### src/rtl/midi_tx_if.sv
// FIFO-side handshake between an upstream byte FIFO and the MIDI transmitter.
// The master drives occupancy and head byte; the slave returns the pop strobe.
interface midi_tx_if;
  logic       fifo_empty;
  logic [7:0] data_i;
  logic       stb_rd;

  modport master (
    output fifo_empty,
    output data_i,
    input  stb_rd
  );

  modport slave (
    input  fifo_empty,
    input  data_i,
    output stb_rd
  );
endinterface

### src/rtl/midi_tx.sv
// MIDI serial transmitter: pops bytes from a FIFO and sends 8N1 frames, CLK_DIV clocks per bit.
// Optional running-status suppression is compiled in with `define MIDI_TX_RUNNING_STATUS_EN.
module midi_tx #(
  parameter int unsigned CLK_DIV = 32
) (
  input  logic       clk,
  input  logic       reset,
  midi_tx_if.slave   fifo,
  output logic       tx,
  output logic       busy
);

  localparam int unsigned CNT_W  = 16;
  localparam int unsigned BIT_W  = 3;
  localparam int unsigned DATA_W = 8;

  localparam logic [CNT_W-1:0] CNT_LAST = CNT_W'(CLK_DIV - 1);
  localparam logic [BIT_W-1:0] BIT_LAST = BIT_W'(DATA_W - 1);

  localparam logic [1:0] S_IDLE  = 2'd0;
  localparam logic [1:0] S_START = 2'd1;
  localparam logic [1:0] S_DATA  = 2'd2;
  localparam logic [1:0] S_STOP  = 2'd3;

  logic [1:0]        state_q, state_d;
  logic [CNT_W-1:0]  cnt_q, cnt_d;
  logic [BIT_W-1:0]  bit_q, bit_d;
  logic [DATA_W-1:0] shift_q, shift_d;
  logic              tx_q, tx_d;
  logic              busy_q, busy_d;
  logic              pop_c;
  logic              suppress_c;
  logic              baud_done_c;

  assign baud_done_c = (cnt_q == CNT_LAST);

`ifdef MIDI_TX_RUNNING_STATUS_EN
  logic              rs_valid_q, rs_valid_d;
  logic [DATA_W-1:0] rs_byte_q, rs_byte_d;
  logic              is_chan_c;
  logic              is_sys_common_c;

  // Channel status 0x80..0xEF may be elided; 0xF0..0xF7 cancels running status.
  assign is_chan_c       = (fifo.data_i >= 8'h80) && (fifo.data_i <= 8'hEF);
  assign is_sys_common_c = (fifo.data_i[7:3] == 5'b11110);
  assign suppress_c      = is_chan_c && rs_valid_q && (fifo.data_i == rs_byte_q);

  always_comb begin
    rs_valid_d = rs_valid_q;
    rs_byte_d  = rs_byte_q;
    if (pop_c && !suppress_c) begin
      if (is_chan_c) begin
        rs_valid_d = 1'b1;
        rs_byte_d  = fifo.data_i;
      end else if (is_sys_common_c) begin
        rs_valid_d = 1'b0;
      end
    end
  end

  always_ff @(posedge clk) begin
    if (reset) begin
      rs_valid_q <= 1'b0;
      rs_byte_q  <= '0;
    end else begin
      rs_valid_q <= rs_valid_d;
      rs_byte_q  <= rs_byte_d;
    end
  end
`else
  assign suppress_c = 1'b0;
`endif

  // Next-state logic; tx/busy are derived from the next state so they register with it.
  always_comb begin
    state_d = state_q;
    cnt_d   = cnt_q;
    bit_d   = bit_q;
    shift_d = shift_q;
    pop_c   = 1'b0;

    case (state_q)
      S_IDLE: begin
        cnt_d = '0;
        bit_d = '0;
        if (!fifo.fifo_empty) begin
          pop_c = 1'b1;
          if (!suppress_c) begin
            shift_d = fifo.data_i;
            state_d = S_START;
          end
        end
      end
      S_START: begin
        if (baud_done_c) begin
          cnt_d   = '0;
          state_d = S_DATA;
        end else begin
          cnt_d = cnt_q + CNT_W'(1);
        end
      end
      S_DATA: begin
        if (baud_done_c) begin
          cnt_d   = '0;
          shift_d = shift_q >> 1;
          bit_d   = bit_q + BIT_W'(1);
          if (bit_q == BIT_LAST) begin
            state_d = S_STOP;
          end
        end else begin
          cnt_d = cnt_q + CNT_W'(1);
        end
      end
      S_STOP: begin
        if (baud_done_c) begin
          cnt_d   = '0;
          state_d = S_IDLE;
        end else begin
          cnt_d = cnt_q + CNT_W'(1);
        end
      end
      default: begin
        state_d = S_IDLE;
        cnt_d   = '0;
        bit_d   = '0;
      end
    endcase

    case (state_d)
      S_START: tx_d = 1'b0;
      S_DATA:  tx_d = shift_d[0];
      default: tx_d = 1'b1;
    endcase
    busy_d = (state_d != S_IDLE);
  end

  always_ff @(posedge clk) begin
    if (reset) begin
      state_q <= S_IDLE;
      cnt_q   <= '0;
      bit_q   <= '0;
      shift_q <= '0;
      tx_q    <= 1'b1;
      busy_q  <= 1'b0;
    end else begin
      state_q <= state_d;
      cnt_q   <= cnt_d;
      bit_q   <= bit_d;
      shift_q <= shift_d;
      tx_q    <= tx_d;
      busy_q  <= busy_d;
    end
  end

  // Pop strobe is a same-cycle acknowledge of the FIFO head, masked during reset.
  assign fifo.stb_rd = pop_c && !reset;
  assign tx          = tx_q;
  assign busy        = busy_q;

endmodule

### src/flat_wrapper.sv
// flat-port wrapper written by rule: the top's interface ports become plain ports
module midi_tx_flat 
#(
  parameter int unsigned CLK_DIV = 32
)
  (clk, reset, tx, busy, fifo_fifo_empty, fifo_data_i, fifo_stb_rd);
  midi_tx_if fifo_i ();
  input  logic clk;
  input  logic reset;
  output logic tx;
  output logic busy;
  input wire logic [$bits(fifo_i.fifo_empty)-1:0] fifo_fifo_empty;
  input wire logic [$bits(fifo_i.data_i)-1:0] fifo_data_i;
  output wire logic [$bits(fifo_i.stb_rd)-1:0] fifo_stb_rd;
  assign fifo_i.fifo_empty = fifo_fifo_empty;
  assign fifo_i.data_i = fifo_data_i;
  assign fifo_stb_rd = fifo_i.stb_rd;
  midi_tx #(.CLK_DIV(CLK_DIV)) u_core (.clk(clk), .reset(reset), .fifo(fifo_i), .tx(tx), .busy(busy));
endmodule
### config.mk
export PLATFORM = asap7
export DESIGN_NAME = midi_tx_flat
export DESIGN_NICKNAME = d
export VERILOG_FILES = /design/src/rtl/midi_tx_if.sv /design/src/rtl/midi_tx.sv /design/src/flat_wrapper.sv
export SDC_FILE = /design/constraint.sdc
export NUM_CORES = 1
export LEC_CHECK = 0
export ABC_AREA = 1
export BUFFER_PORTS_ARGS = -buffer_cell BUFx4_ASAP7_75t_R
export CAP_MARGIN = 40
export CORE_MARGIN = 0.5
export CORE_UTILIZATION = 46
export CORNER = TC
export CTS_CLUSTER_SIZE = 20
export DETAILED_ROUTE_END_ITERATION = 12
export PLACE_DENSITY = 0.78
export SETUP_SLACK_MARGIN = 10.0
export SYNTH_ARGS = -nofsm -noshare
export SYNTH_HDL_FRONTEND = slang
export SYNTH_SLANG_ARGS = --single-unit
### constraint.sdc
# times in ps, capacitances in fF
create_clock -name clk -period 278 [get_ports clk]
set_clock_uncertainty 20 [all_clocks]
set_input_delay 13.9 -clock clk [delete_from_list [all_inputs] [get_ports clk]]
set_output_delay 13.9 -clock clk [all_outputs]
set_load 5 [all_outputs]
# [After elaboration in Yosys (flattened, before gate mapping)]
# Cells that the tools add are included.
[classes] n_reduce_logical=8 n_mux=16 add_sub_neg=2 eq_ne=9
[op_table] operator="case mux 16 bit (2 select lines)" n=1
[op_table] operator="adder 16 x 1 -> 16 bit, second input constant" n=1
[op_table] operator="== test 16 x 5 -> 1 bit, second input constant" n=1
[op_table] operator="2-to-1 mux 16 bit" n=1
[op_table] operator="2-to-1 mux 8 bit" n=2
[op_table] operator="case mux 8 bit (2 select lines)" n=1
[op_table] operator="2-to-1 mux 2 bit" n=5
[op_table] operator="case mux 2 bit (4 select lines)" n=1
[op_table] operator="== test 2 bit, second input constant" n=3
[op_table] operator="case mux 3 bit (2 select lines)" n=1
[op_table] operator="== test 2 x 1 -> 1 bit, second input constant" n=2
[op_table] operator="nonzero test 2 bit" n=2
[op_table] operator="adder 3 x 1 -> 3 bit, second input constant" n=1
[op_table] operator="== test 3 bit, second input constant" n=1
[op_table] operator="2-to-1 mux 3 bit" n=1
[op_table] operator="AND reduction 3 bit" n=1
[op_table] operator="OR reduction 3 bit" n=1
[op_table] operator="zero test 2 bit" n=1
[op_table] operator="2-to-1 mux 1 bit" n=2
[op_table] operator="!= test 2 x 1 -> 1 bit, second input constant" n=1
[op_table] operator="!= test 2 bit, second input constant" n=1
[op_table] operator="case mux 1 bit (2 select lines)" n=1
[op_table] operator="AND reduction 2 bit" n=1
[op_table] operator="logical AND 1 bit" n=1
[op_table] operator="zero test 1 bit" n=1
[totals] regBits=31 inputBits=11 output_inout_bits=3 word_cells=42

# [Depth between registers and ports, before layout]
# Gate-level depths: netlist (run 1).
[depth] word_depth=6 mapped_depth=10 mapped_depth_nobuf=10

# [Worst setup path before layout (run 1)]
# Ideal clock, no wire load.
[synth_timing] path_kind="flip-flop to flip-flop" start="register u_core.cnt_q[4]" end="register u_core.tx_q, in the netlist u_core.tx" arrival_ps=252.6 synth_period_minus_slack_ps=292.8 path_buffers=0 slack_ps=-14.8 setup_ps=20.2 path_stages_with_launch=11 required_time_ps=237.8 cell_sequence="DFFHQNx1 -> INVx3 -> NAND2x1 -> NOR2x1 -> NAND2x2 -> NOR2x2 -> AOI21x1 -> NAND2x1 -> NAND2x1 -> OAI21x1 -> NAND2x2"
[synth_between] elab_chain_cells=5 elab_cells_between_ends=10 cone_classes="3 x eq/ne; 7 x mux"
[synth_rtl] element="from (decl)" line_no="midi_tx.sv:26" source="logic [CNT_W-1:0] cnt_q, cnt_d;"
[synth_rtl] element="from (signal assigned)" line_no="midi_tx.sv:147" source="cnt_q <= cnt_d;"
[synth_rtl] element="== test 16 x 5 -> 1 bit (*)" line_no="midi_tx.sv:35" source="assign baud_done_c = (cnt_q == CNT_LAST);"
[synth_rtl] element="2-to-1 mux 2 bit (on tied branches)" line_no="midi_tx.sv:115, midi_tx.sv:95, midi_tx.sv:103"
[synth_rtl] element="case mux 2 bit (4 select lines)" line_no="midi_tx.sv:82" source="case (state_q)"
[synth_rtl] element="== test 2 bit / == test 2 x 1 -> 1 bit (equally long branches)" line_no="midi_tx.sv:129" source="case (state_d)"
[synth_rtl] element="case mux 1 bit (2 select lines) (*)" line_no="midi_tx.sv:129"
[synth_rtl] element="to (signal assigned)" line_no="midi_tx.sv:150" source="tx_q <= tx_d;"
[synth_rtl] element="to (decl)" line_no="midi_tx.sv:29" source="logic tx_q, tx_d;"
# Every way passes the cells marked *; elsewhere a longest branch is shown, timed or not. The select of a mux whose other input is x is not followed.
# A chain may end at the register's enable or synchronous reset.

# [Worst setup path after layout (run 1)]
[layout_timing] start="register u_core.cnt_q[12]" end="register u_core.shift_q[1]"
[layout_between] elab_chain_cells=3
[layout_rtl] element="== test 16 x 5 -> 1 bit" line_no="midi_tx.sv:35"
[layout_rtl] element="!= test 2 x 1 -> 1 bit (no source line)"
[layout_rtl] element="AND reduction 3 bit (no source line)"
[layout_rtl] element="to (signal assigned)" line_no="midi_tx.sv:149" source="shift_q <= shift_d;"
[layout_rtl] element="to (decl)" line_no="midi_tx.sv:28" source="logic [DATA_W-1:0] shift_q, shift_d;"
# Every way passes these cells.

==> impl_metrics.yaml, run 1 <==
setup_path:
  required_ps: 294
  critPathArrivalTime_ps: 282
  cp_max_fo: 7
  start_kind: "register"
  end_kind: "register"
  worstSetupPathType: "register to register"
power:
  p_total_uw: 258
  p_leak_uw: 0.0327
  power_switching_uw: 63.5
  powerDensity_nw_per_um2: 7730
  sw_frac_of_total_pct: 24.6
  pwr-share-clk_pct: 32.3
  combPwrFrac_pct: 14.8
  max-vdd-ir-drop_mv: 1.96
  p_seq_share_pct: 52.9
  p_int_uw: 195
timing:
  tightest_slew_ps: 48.6
  slew_headroom_pct: 84.8
  setup_violations: 0
  max_freq_mhz: 3770
  min_period_ps: 265
  period_share_pct: 95.4
  rsz0062_at_grt: "yes"
  maxSlewViolCount: 0
  whs_ps: 4.83
  hold_violations: 0
  fin_setup_tns_ps: 0
floorplan:
  die_x_um: 8.42
  core_area_sq_um: 53.5
  pin_count: 14
  die_y_um: 8.42
  initial_utilization_pct: 47.4
  num_rows: 27
  die_area_sq_um: 71.0
logic_synthesis:
  ys_top_cells_by_area: "DFFHQNx1 (36%), NAND2x1 (10%), AOI21x1 (6.4%), INVx1 (5.7%), NOR2x1 (5.2%)"
  synthArstFlopShare_pct: 0
  synth_commonest_cells: "INVx1 (33), DFFHQNx1 (31), NAND2x1 (30), NOR2x1 (15), AOI21x1 (14)"
  synthCells: 203
  ys_ff_latch: 31
  synth_cell_type_count: 32
  synth-main-ff-cell: "DFFHQNx1"
  synth_top_area_share_pct: 35.7
  synthesis.area_sq_um: 25.4
  synth_fp_nets: 214
  syn_area_per_cell_sq_um: 0.125
  synth_warnings: 1
  synth_top_area_cell: "DFFHQNx1"
  yosys.cell_count.top_type: "INVx1"
  yosysSeqAreaShare_pct: 35.7
routing:
  antenna_left: 0
  routedWlPerCell_um: 1.21
  drc: 0
  routed_wl_um: 392
  vias_per_cell: 5.31
  num_vias: 1721
  wl_m4_um: 20
  wl_m2_um: 156
  wl_m3_um: 208
  first_pass_iters: 3
  drtIter0Drc: 21
clocking:
  clk_latency_ps: 50
  clockBufferDepth: 2
  cts_buffers: 5
  clkSinkCount: 31
  clkTransAtPathRegs_ps: 29
  htree_levels: 2
  cts-root-buf: "BUFx2"
  tritoncts: "done"
run_status:
  status: "finished, final reports clean"
global_route:
  track_usage_pct: 7.75
  grt_max_degree: 11
  grt_remaining_overflow: 0
  grt_pass1_wl_um: 682
  grt_pass1_vias: 1695
job:
  cap_violations: 0
min_path:
  worst_hold_path_type: "input port to register"
layout:
  antennaDiodeCount: 0
  nNetsFinal: 280
  final_cell_area_sq_um: 33.4
  area_growth_pct: 31.7
  final_layout_size_suffix_gt1_share_pct: 43.0
  multiInputGateArea_sq_um: 14.7
  n_fill_cell: 276
  ff_latch_area_sq_um: 9.04
placed_design:
  gp_congestion: 0.495
  dp_hpwl_um: 296
  dpl-instance-area_sq_um: 29.6
  portBuffers: 13
[sequential cells by signal (all words and copies together) (netlist names)]
register,flops
u_core.bit_q,3
u_core.shift_q,8
u_core.cnt_q,16
u_core.state_q,2
u_core.busy,1
u_core.tx,1
[power by group through the flow]
stage	Sequential, uW	Clock, uW	Combinational, uW
6_report	137	83.3	38.3
2_1_floorplan	142	0	22.1
3_5_place_dp	143	0	31.2
5_1_grt	137	87.7	40.1
3_3_place_gp	143	0	31.1
4_1_cts	137	84.0	37.0
[worst paths after layout]
kind	startpoint	endpoint	slack [ps]	depth (start not counted)
max	u_core.cnt_q[12]	u_core.shift_q[1]	13	8
min reg2reg	u_core.shift_q[6]	u_core.shift_q[5]	47	3
max reg2reg	u_core.cnt_q[12]	u_core.shift_q[1]	13	8
min	fifo_data_i[5]	u_core.shift_q[5]	5	5
[repair_timing]
| action | in CTS | in global routing |
|---|---|---|
| endpoints found under the setup margin | 13 | 25 |
| resized for setup | 3 | 8 |
| setup buffers | 7 | 6 |
| endpoints found under the hold margin | 9 | 0 |
| pin swaps | 0 | 12 |
| hold buffers | 18 | 0 |
[worst max-delay path: stages, from the launching register on]
cell      delay, ps
DFFHQNx1         67
NAND2x1          23
NOR2x1           18
NAND2x2          24
NOR2x2           24
AOI21x1          19
BUFx3            30
NAND2x1          14
AOI21x1          12
[placed cells by master (no fill, tap or decap), drive strengths merged]
| master | count |
|---|---|
| AND2 | 12 |
| AND3 | 13 |
| AND4 | 2 |
| AO21 | 6 |
| AO32 | 1 |
| AOI21 | 14 |
| AOI211 | 1 |
| AOI22 | 6 |
| BUF | 71 |
| DFFHQN | 31 |
| INV | 36 |
| NAND2 | 36 |
| NAND3 | 3 |
| NOR2 | 20 |
| NOR3 | 1 |
| OA21 | 4 |
| OAI21 | 6 |
| OR2 | 1 |
| OR3 | 1 |
| OR4 | 2 |
| XNOR2 | 1 |
| XOR2 | 2 |
[cells by family (layout without fill, tap and decap cells)]
logic type	Yosys count	after routing	synth area share, %
flip-flops	31	31	35.7
XOR/XNOR	3	3	1.90
AO/OA/AOI/OAI	38	38	17.5
buffers and inverters	40	107	8.34
AND/OR/NAND/NOR	91	91	36.6
[per-stage QoR]
step	worst slack, ps	instances	util [%]
2_1_floorplan	-12.9	203	-
3_3_place_gp	6.69	285	55.3
3_5_place_dp	3.42	285	55.3
4_1_cts	10.2	318	60.6
5_1_grt	3.64	324	62.4
6_report	12.8	324	62.4
[cell type report]
type	instances	area share, %
timing repair buffer	63	17.0
multi-input combinational	132	44.1
inverter	36	5.02
tap	54	4.71
sequential	31	27.1
clock buffer	8	2.14
[routing by layer]
metal,up-vias,global-route usage [%],part of all wire (%)
M7,-,0,0
M6,0,0,0
M5,0,2.01,1.8
M4,9,2.41,5.1
M3,42,16.4,53
M2,898,16.6,40
M1,772,-,-
No activity file was read; power rests on OpenSTA's default activity.
==> run 2, diff against run 1 <==
--- a/config.mk
+++ b/config.mk
@@ -13,7 +13,7 @@
 export CORNER = TC
 export CTS_CLUSTER_SIZE = 20
 export DETAILED_ROUTE_END_ITERATION = 12
-export PLACE_DENSITY = 0.78
+export PLACE_DENSITY = 0.68
 export SETUP_SLACK_MARGIN = 10.0
 export SYNTH_ARGS = -nofsm -noshare
 export SYNTH_HDL_FRONTEND = slang
==> impl_metrics.yaml, run 2 (synthesis results as in run 1) <==
layout:
  layout_commonest_cell: "INVx1"
  largest_reg_flops: 16
  final_layout_size_suffix_gt1_share_pct: 42.8
  nNetsFinal: 282
  fin_util_pct: 62.6
  layout_common_cells: "INVx1 (32), DFFHQNx1 (31), BUFx3 (30)"
  final_cell_area_sq_um: 33.5
  largestRegisters: "u_core.cnt_q x16, u_core.shift_q x8, u_core.bit_q x3"
  area_growth_pct: 32.1
  ff_latch_area_sq_um: 9.04
  multiInputGateArea_sq_um: 14.7
  top_register: "u_core.cnt_q"
  n_fill_cell: 292
  antennaDiodeCount: 0
routing:
  wl_m4_um: 15
  first_pass_iters: 2
  routedWlPerCell_um: 1.25
  num_vias: 1722
  wl_m2_um: 155
  routed_wl_um: 406
  drtIter0Drc: 10
  drc: 0
  antenna_left: 0
  wl_m3_um: 223
  vias_per_cell: 5.30
placed_design:
  gp_congestion: 0.515
  dp_hpwl_um: 295
  portBuffers: 13
  dpl-instance-area_sq_um: 29.5
setup_path:
  required_ps: 295
  critPathArrivalTime_ps: 286
  end_kind: "register"
  worstSetupPathType: "register to register"
  cpPeakStageDelay_ps: 66
  start_kind: "register"
  cp_max_fo: 7
  worstPathCellList: "NOR2x2 -> AND2x4 -> NAND2x2 -> NOR2x2 -> AOI21x1 -> BUFx3 -> NAND2x1 -> AOI21x1"
  worst_path_max_delay_cell: "DFFHQNx1"
timing:
  maxSlewViolCount: 0
  setup_violations: 0
  period_share_pct: 96.9
  slew_headroom_pct: 84.9
  min_period_ps: 269
  rsz0062_at_grt: "yes"
  hold_violations: 0
  tightest_slew_ps: 48.4
  max_freq_mhz: 3710
power:
  max-vdd-ir-drop_mv: 1.73
  powerDensity_nw_per_um2: 7680
  p_leak_uw: 0.0332
global_route:
  grt_pass1_vias: 1785
  track_usage_pct: 8.06
  grt_max_degree: 11
  grt_pass1_wl_um: 709
  grt_remaining_overflow: 0
floorplan:
  core_area_sq_um: 53.5
  die_area_sq_um: 71.0
  initial_utilization_pct: 47.4
  die_y_um: 8.42
  num_rows: 27
  die_x_um: 8.42
  pin_count: 14
job:
  cap_violations: 0
clocking:
  tritoncts: "done"
  clockBufferDepth: 2
  htree_levels: 2
  clkSinkCount: 31
  cts_buffers: 5
  clkTransAtPathRegs_ps: 30
  cts-root-buf: "BUFx2"
  clk_latency_ps: 51
min_path:
  worst_hold_path_type: "input port to register"
run_status:
  status: "finished, final reports clean"
-- run 2: metal layers --
metal	vias to the layer above	share of wire, %	global-route usage, %
M1	774	-	-
M7	-	0	0
M2	884	38	16.9
M4	19	3.7	1.74
M5	0	3.0	3.27
M3	45	55	17.2
M6	0	0	0
-- run 2: final timing paths --
kind	to	startpoint	cells past startpoint	slack [ps]
hold reg to reg	u_core.shift_q[5]	u_core.shift_q[6]	3	45
setup / recovery	u_core.shift_q[6]	u_core.cnt_q[3]	8	9
hold / removal	u_core.shift_q[4]	fifo_data_i[4]	5	4
setup reg to reg	u_core.shift_q[6]	u_core.cnt_q[3]	8	9
-- run 2: through the flow --
step	cells	hold WS, ps	setup WS, ps	setup TNS [ps]	power (uW)
detailed placement	285	23.6	5.01	0	174
floorplan	203	0.535	-12.9	-19.6	164
global route	325	2.27	-3.53	-11.1	264
finish	325	3.88	8.75	0	257
global placement	285	23.9	7.96	0	174
CTS	317	2.48	4.77	0	258
-- run 2: area by class of cell --
type / count / share of cell area, %
multi-input cells: 132 / 43.8
clock buffers: 7 / 2.05
repair buffers: 65 / 17.4
well taps: 54 / 4.70
flip-flops and latches: 31 / 27.0
inverters: 36 / 5.05
-- run 2: what timing repair did --
action / 4_1_cts / 5_1_grt
gates resized for setup: 4 / 11
setup buffers: 7 / 8
hold buffers: 18 / 0
pin swaps: 9 / 10
endpoints found under the setup margin: 15 / 24
endpoints found under the hold margin: 9 / 0
-- run 2: power breakdown --
group	internal, uW	switching [uW]	total, uW	leakage (uW)
Clock	39.8	43.5	83.3	0.000784
Sequential	135	1.32	137	0.00685
Combinational	18.2	19.2	37.4	0.0256
Total	193	64.0	257	0.0332
-- run 2: critical path: cells and delay by family (launching register included) --
family	cells	cell delay (ps)
AO/OA/AOI/OAI	2	32
buffers and inverters	1	30
flip-flops	1	66
AND/OR/NAND/NOR	5	105
==> run 3, diff against run 2 <==
--- a/config.mk
+++ b/config.mk
@@ -6,14 +6,13 @@
 export NUM_CORES = 1
 export LEC_CHECK = 0
 export ABC_AREA = 1
-export BUFFER_PORTS_ARGS = -buffer_cell BUFx4_ASAP7_75t_R
 export CAP_MARGIN = 40
 export CORE_MARGIN = 0.5
 export CORE_UTILIZATION = 46
 export CORNER = TC
 export CTS_CLUSTER_SIZE = 20
 export DETAILED_ROUTE_END_ITERATION = 12
-export PLACE_DENSITY = 0.68
+export DONT_BUFFER_PORTS = 1
 export SETUP_SLACK_MARGIN = 10.0
 export SYNTH_ARGS = -nofsm -noshare
 export SYNTH_HDL_FRONTEND = slang
==> constraint.sdc (replaced) <==
# times in ps, capacitances in fF
create_clock -name clk -period 270 [get_ports clk]
set_clock_uncertainty 20 [all_clocks]
set_input_delay 13.5 -clock clk [delete_from_list [all_inputs] [get_ports clk]]
set_output_delay 13.5 -clock clk [all_outputs]
set_load 5 [all_outputs]
==> impl_metrics.yaml, run 3 (synthesis results as in run 1) <==
power:
  sw_frac_of_total_pct: 26.9
  pwr-share-clk_pct: 31.4
  p_leak_uw: 0.0340
  p_int_uw: 194
  combPwrFrac_pct: 15.7
  p_seq_share_pct: 53.0
  max-vdd-ir-drop_mv: 1.85
  power_switching_uw: 71.5
  powerDensity_nw_per_um2: 7770
routing:
  dr.max_layer_used: "M5"
  wl_m2_um: 169
  drc: 0
  first_pass_iters: 2
  wl_m4_um: 23
  drtIter0Drc: 11
  num_vias: 1865
  wl_m3_um: 274
  antenna_left: 0
  routedWlPerCell_um: 1.41
  routed_wl_um: 475
  vias_per_cell: 5.55
timing:
  period_share_pct: 98.8
  rsz0062_at_grt: "yes"
  min_period_ps: 267
  tightest_slew_ps: 61.7
  fin_setup_tns_ps: 0
  setup_violations: 0
  fin_ws_ps: 3.14
  max_freq_mhz: 3750
  hold_violations: 0
  maxSlewViolCount: 0
  slew_headroom_pct: 80.7
clocking:
  cts_buffers: 5
  clkSinkCount: 31
  htree_levels: 2
  tritoncts: "done"
  cts-root-buf: "BUFx2"
  clk_latency_ps: 51
  clkTransAtPathRegs_ps: 31
  clockBufferDepth: 2
floorplan:
  pin_count: 14
  die_area_sq_um: 71.0
  num_rows: 27
  die_y_um: 8.42
  core_area_sq_um: 53.5
  initial_utilization_pct: 47.4
  die_x_um: 8.42
setup_path:
  end_kind: "register"
  cpPeakStageDelay_ps: 67
  start_kind: "register"
  cp_num_buf_inv: 0
  path_common_cell: "NAND2x1"
  worstPathCellList: "NOR2x2 -> NAND2x1 -> NOR2x2 -> NAND3x2 -> NOR2x1 -> NAND2x1 -> NOR2x1 -> NAND2x1 -> AOI21x1"
  critPathArrivalTime_ps: 298
  required_ps: 301
  worstSetupPathType: "register to register"
  worst_path_max_delay_cell: "DFFHQNx1"
  critPathTopFamily: "simple AND/OR/NAND/NOR gates"
  cp_max_fo: 6
global_route:
  grt_remaining_overflow: 0
  grt_pass1_wl_um: 803
  grt_max_degree: 11
  track_usage_pct: 9.19
  grt_pass1_vias: 1949
layout:
  largestRegisters: "u_core.cnt_q x16, u_core.shift_q x8, u_core.bit_q x3"
  top_register: "u_core.cnt_q"
  area_growth_pct: 34.8
  final_layout_size_suffix_gt1_share_pct: 46.8
  largest_reg_flops: 16
  antennaDiodeCount: 0
  layout_common_cells: "BUFx2 (41), BUFx3 (35), INVx1 (31), DFFHQNx1 (31), NAND2x1 (22)"
  layout_commonest_cell: "BUFx2"
  nNetsFinal: 292
placed_design:
  portBuffers: 0
  pre_cts_ws_ps: 2.23
  dp_hpwl_um: 333
  gp_congestion: 0.569
job:
  cap_violations: 0
run_status:
  status: "finished, final reports clean"
min_path:
  worst_hold_path_type: "input port to register"
==> run 3: cell count changes in the layout (fill, tap and decap cells not counted), sizes merged <==
cell	change
BUF	+10
INV	+1
==> run 3: metrics by stage <==
stage / utilization [%] / hold WS, ps / total power (uW) / cells / cell area (sq um)
3_3_place_gp: 54.5 / -10.9 / 172 / 282 / 29.2
4_1_cts: 62.4 / 4.70 / 264 / 330 / 33.4
2_1_floorplan: - / 0.135 / 169 / 203 / 25.4
6_report: 63.8 / 12.4 / 266 / 336 / 34.2
5_1_grt: 63.8 / 9.46 / 273 / 336 / 34.2
3_5_place_dp: 54.5 / -10.8 / 173 / 282 / 29.2
==> run 3: path summary, 6_finish.rpt <==
check                         start           endpoint  slack, ps  cells past startpoint
setup / recovery    u_core.cnt_q[0]   u_core.cnt_q[15]          3                      9
hold reg to reg   u_core.shift_q[4]  u_core.shift_q[4]         50                      3
hold / removal       fifo_data_i[7]  u_core.shift_q[7]         12                      5
setup reg to reg    u_core.cnt_q[0]   u_core.cnt_q[15]          3                      9
==> run 3: tightest hold or removal path, delay by kind of cell <==
kind / cells / cell delay (ps)
buf+inv: 4 / 67
compound gates: 1 / 19
==> run 3: area by class of cell <==
| type | instances | area (sq um) |
|---|---|---|
| inverters | 36 | 1.72 |
| fillers | 266 | 19.4 |
| repair buffers | 74 | 6.20 |
| well taps | 54 | 1.57 |
| multi-input cells | 132 | 14.9 |
| repair inverters | 1 | 0.0729 |
| clock buffers | 8 | 0.671 |
| flip-flops and latches | 31 | 9.04 |
==> run 3: layer usage <==
metal	GRT usage (%)	up-vias
M7	0	-
M6	0	0
M5	2.52	0
M4	2.29	11
M3	21.6	61
M2	17.6	998
M1	-	795
==> run 3: power groups by stage <==
stage               Clock (uW)  Combinational [uW]  Sequential [uW]
floorplan                    0                22.8              146
global placement             0                25.3              147
detailed placement           0                25.7              147
CTS                       84.4                39.4              141
global route              89.5                43.2              141
finish                    83.3                41.6              141
==> run 3: repair_timing <==
item / CTS / global route
setup buffers: 5 / 5
endpoints found under the hold margin: 16 / 0
gates resized for setup: 11 / 6
hold buffers: 35 / 0
setup endpoints to repair: 25 / 25
cloned: 0 / 1
pin swaps: 2 / 13
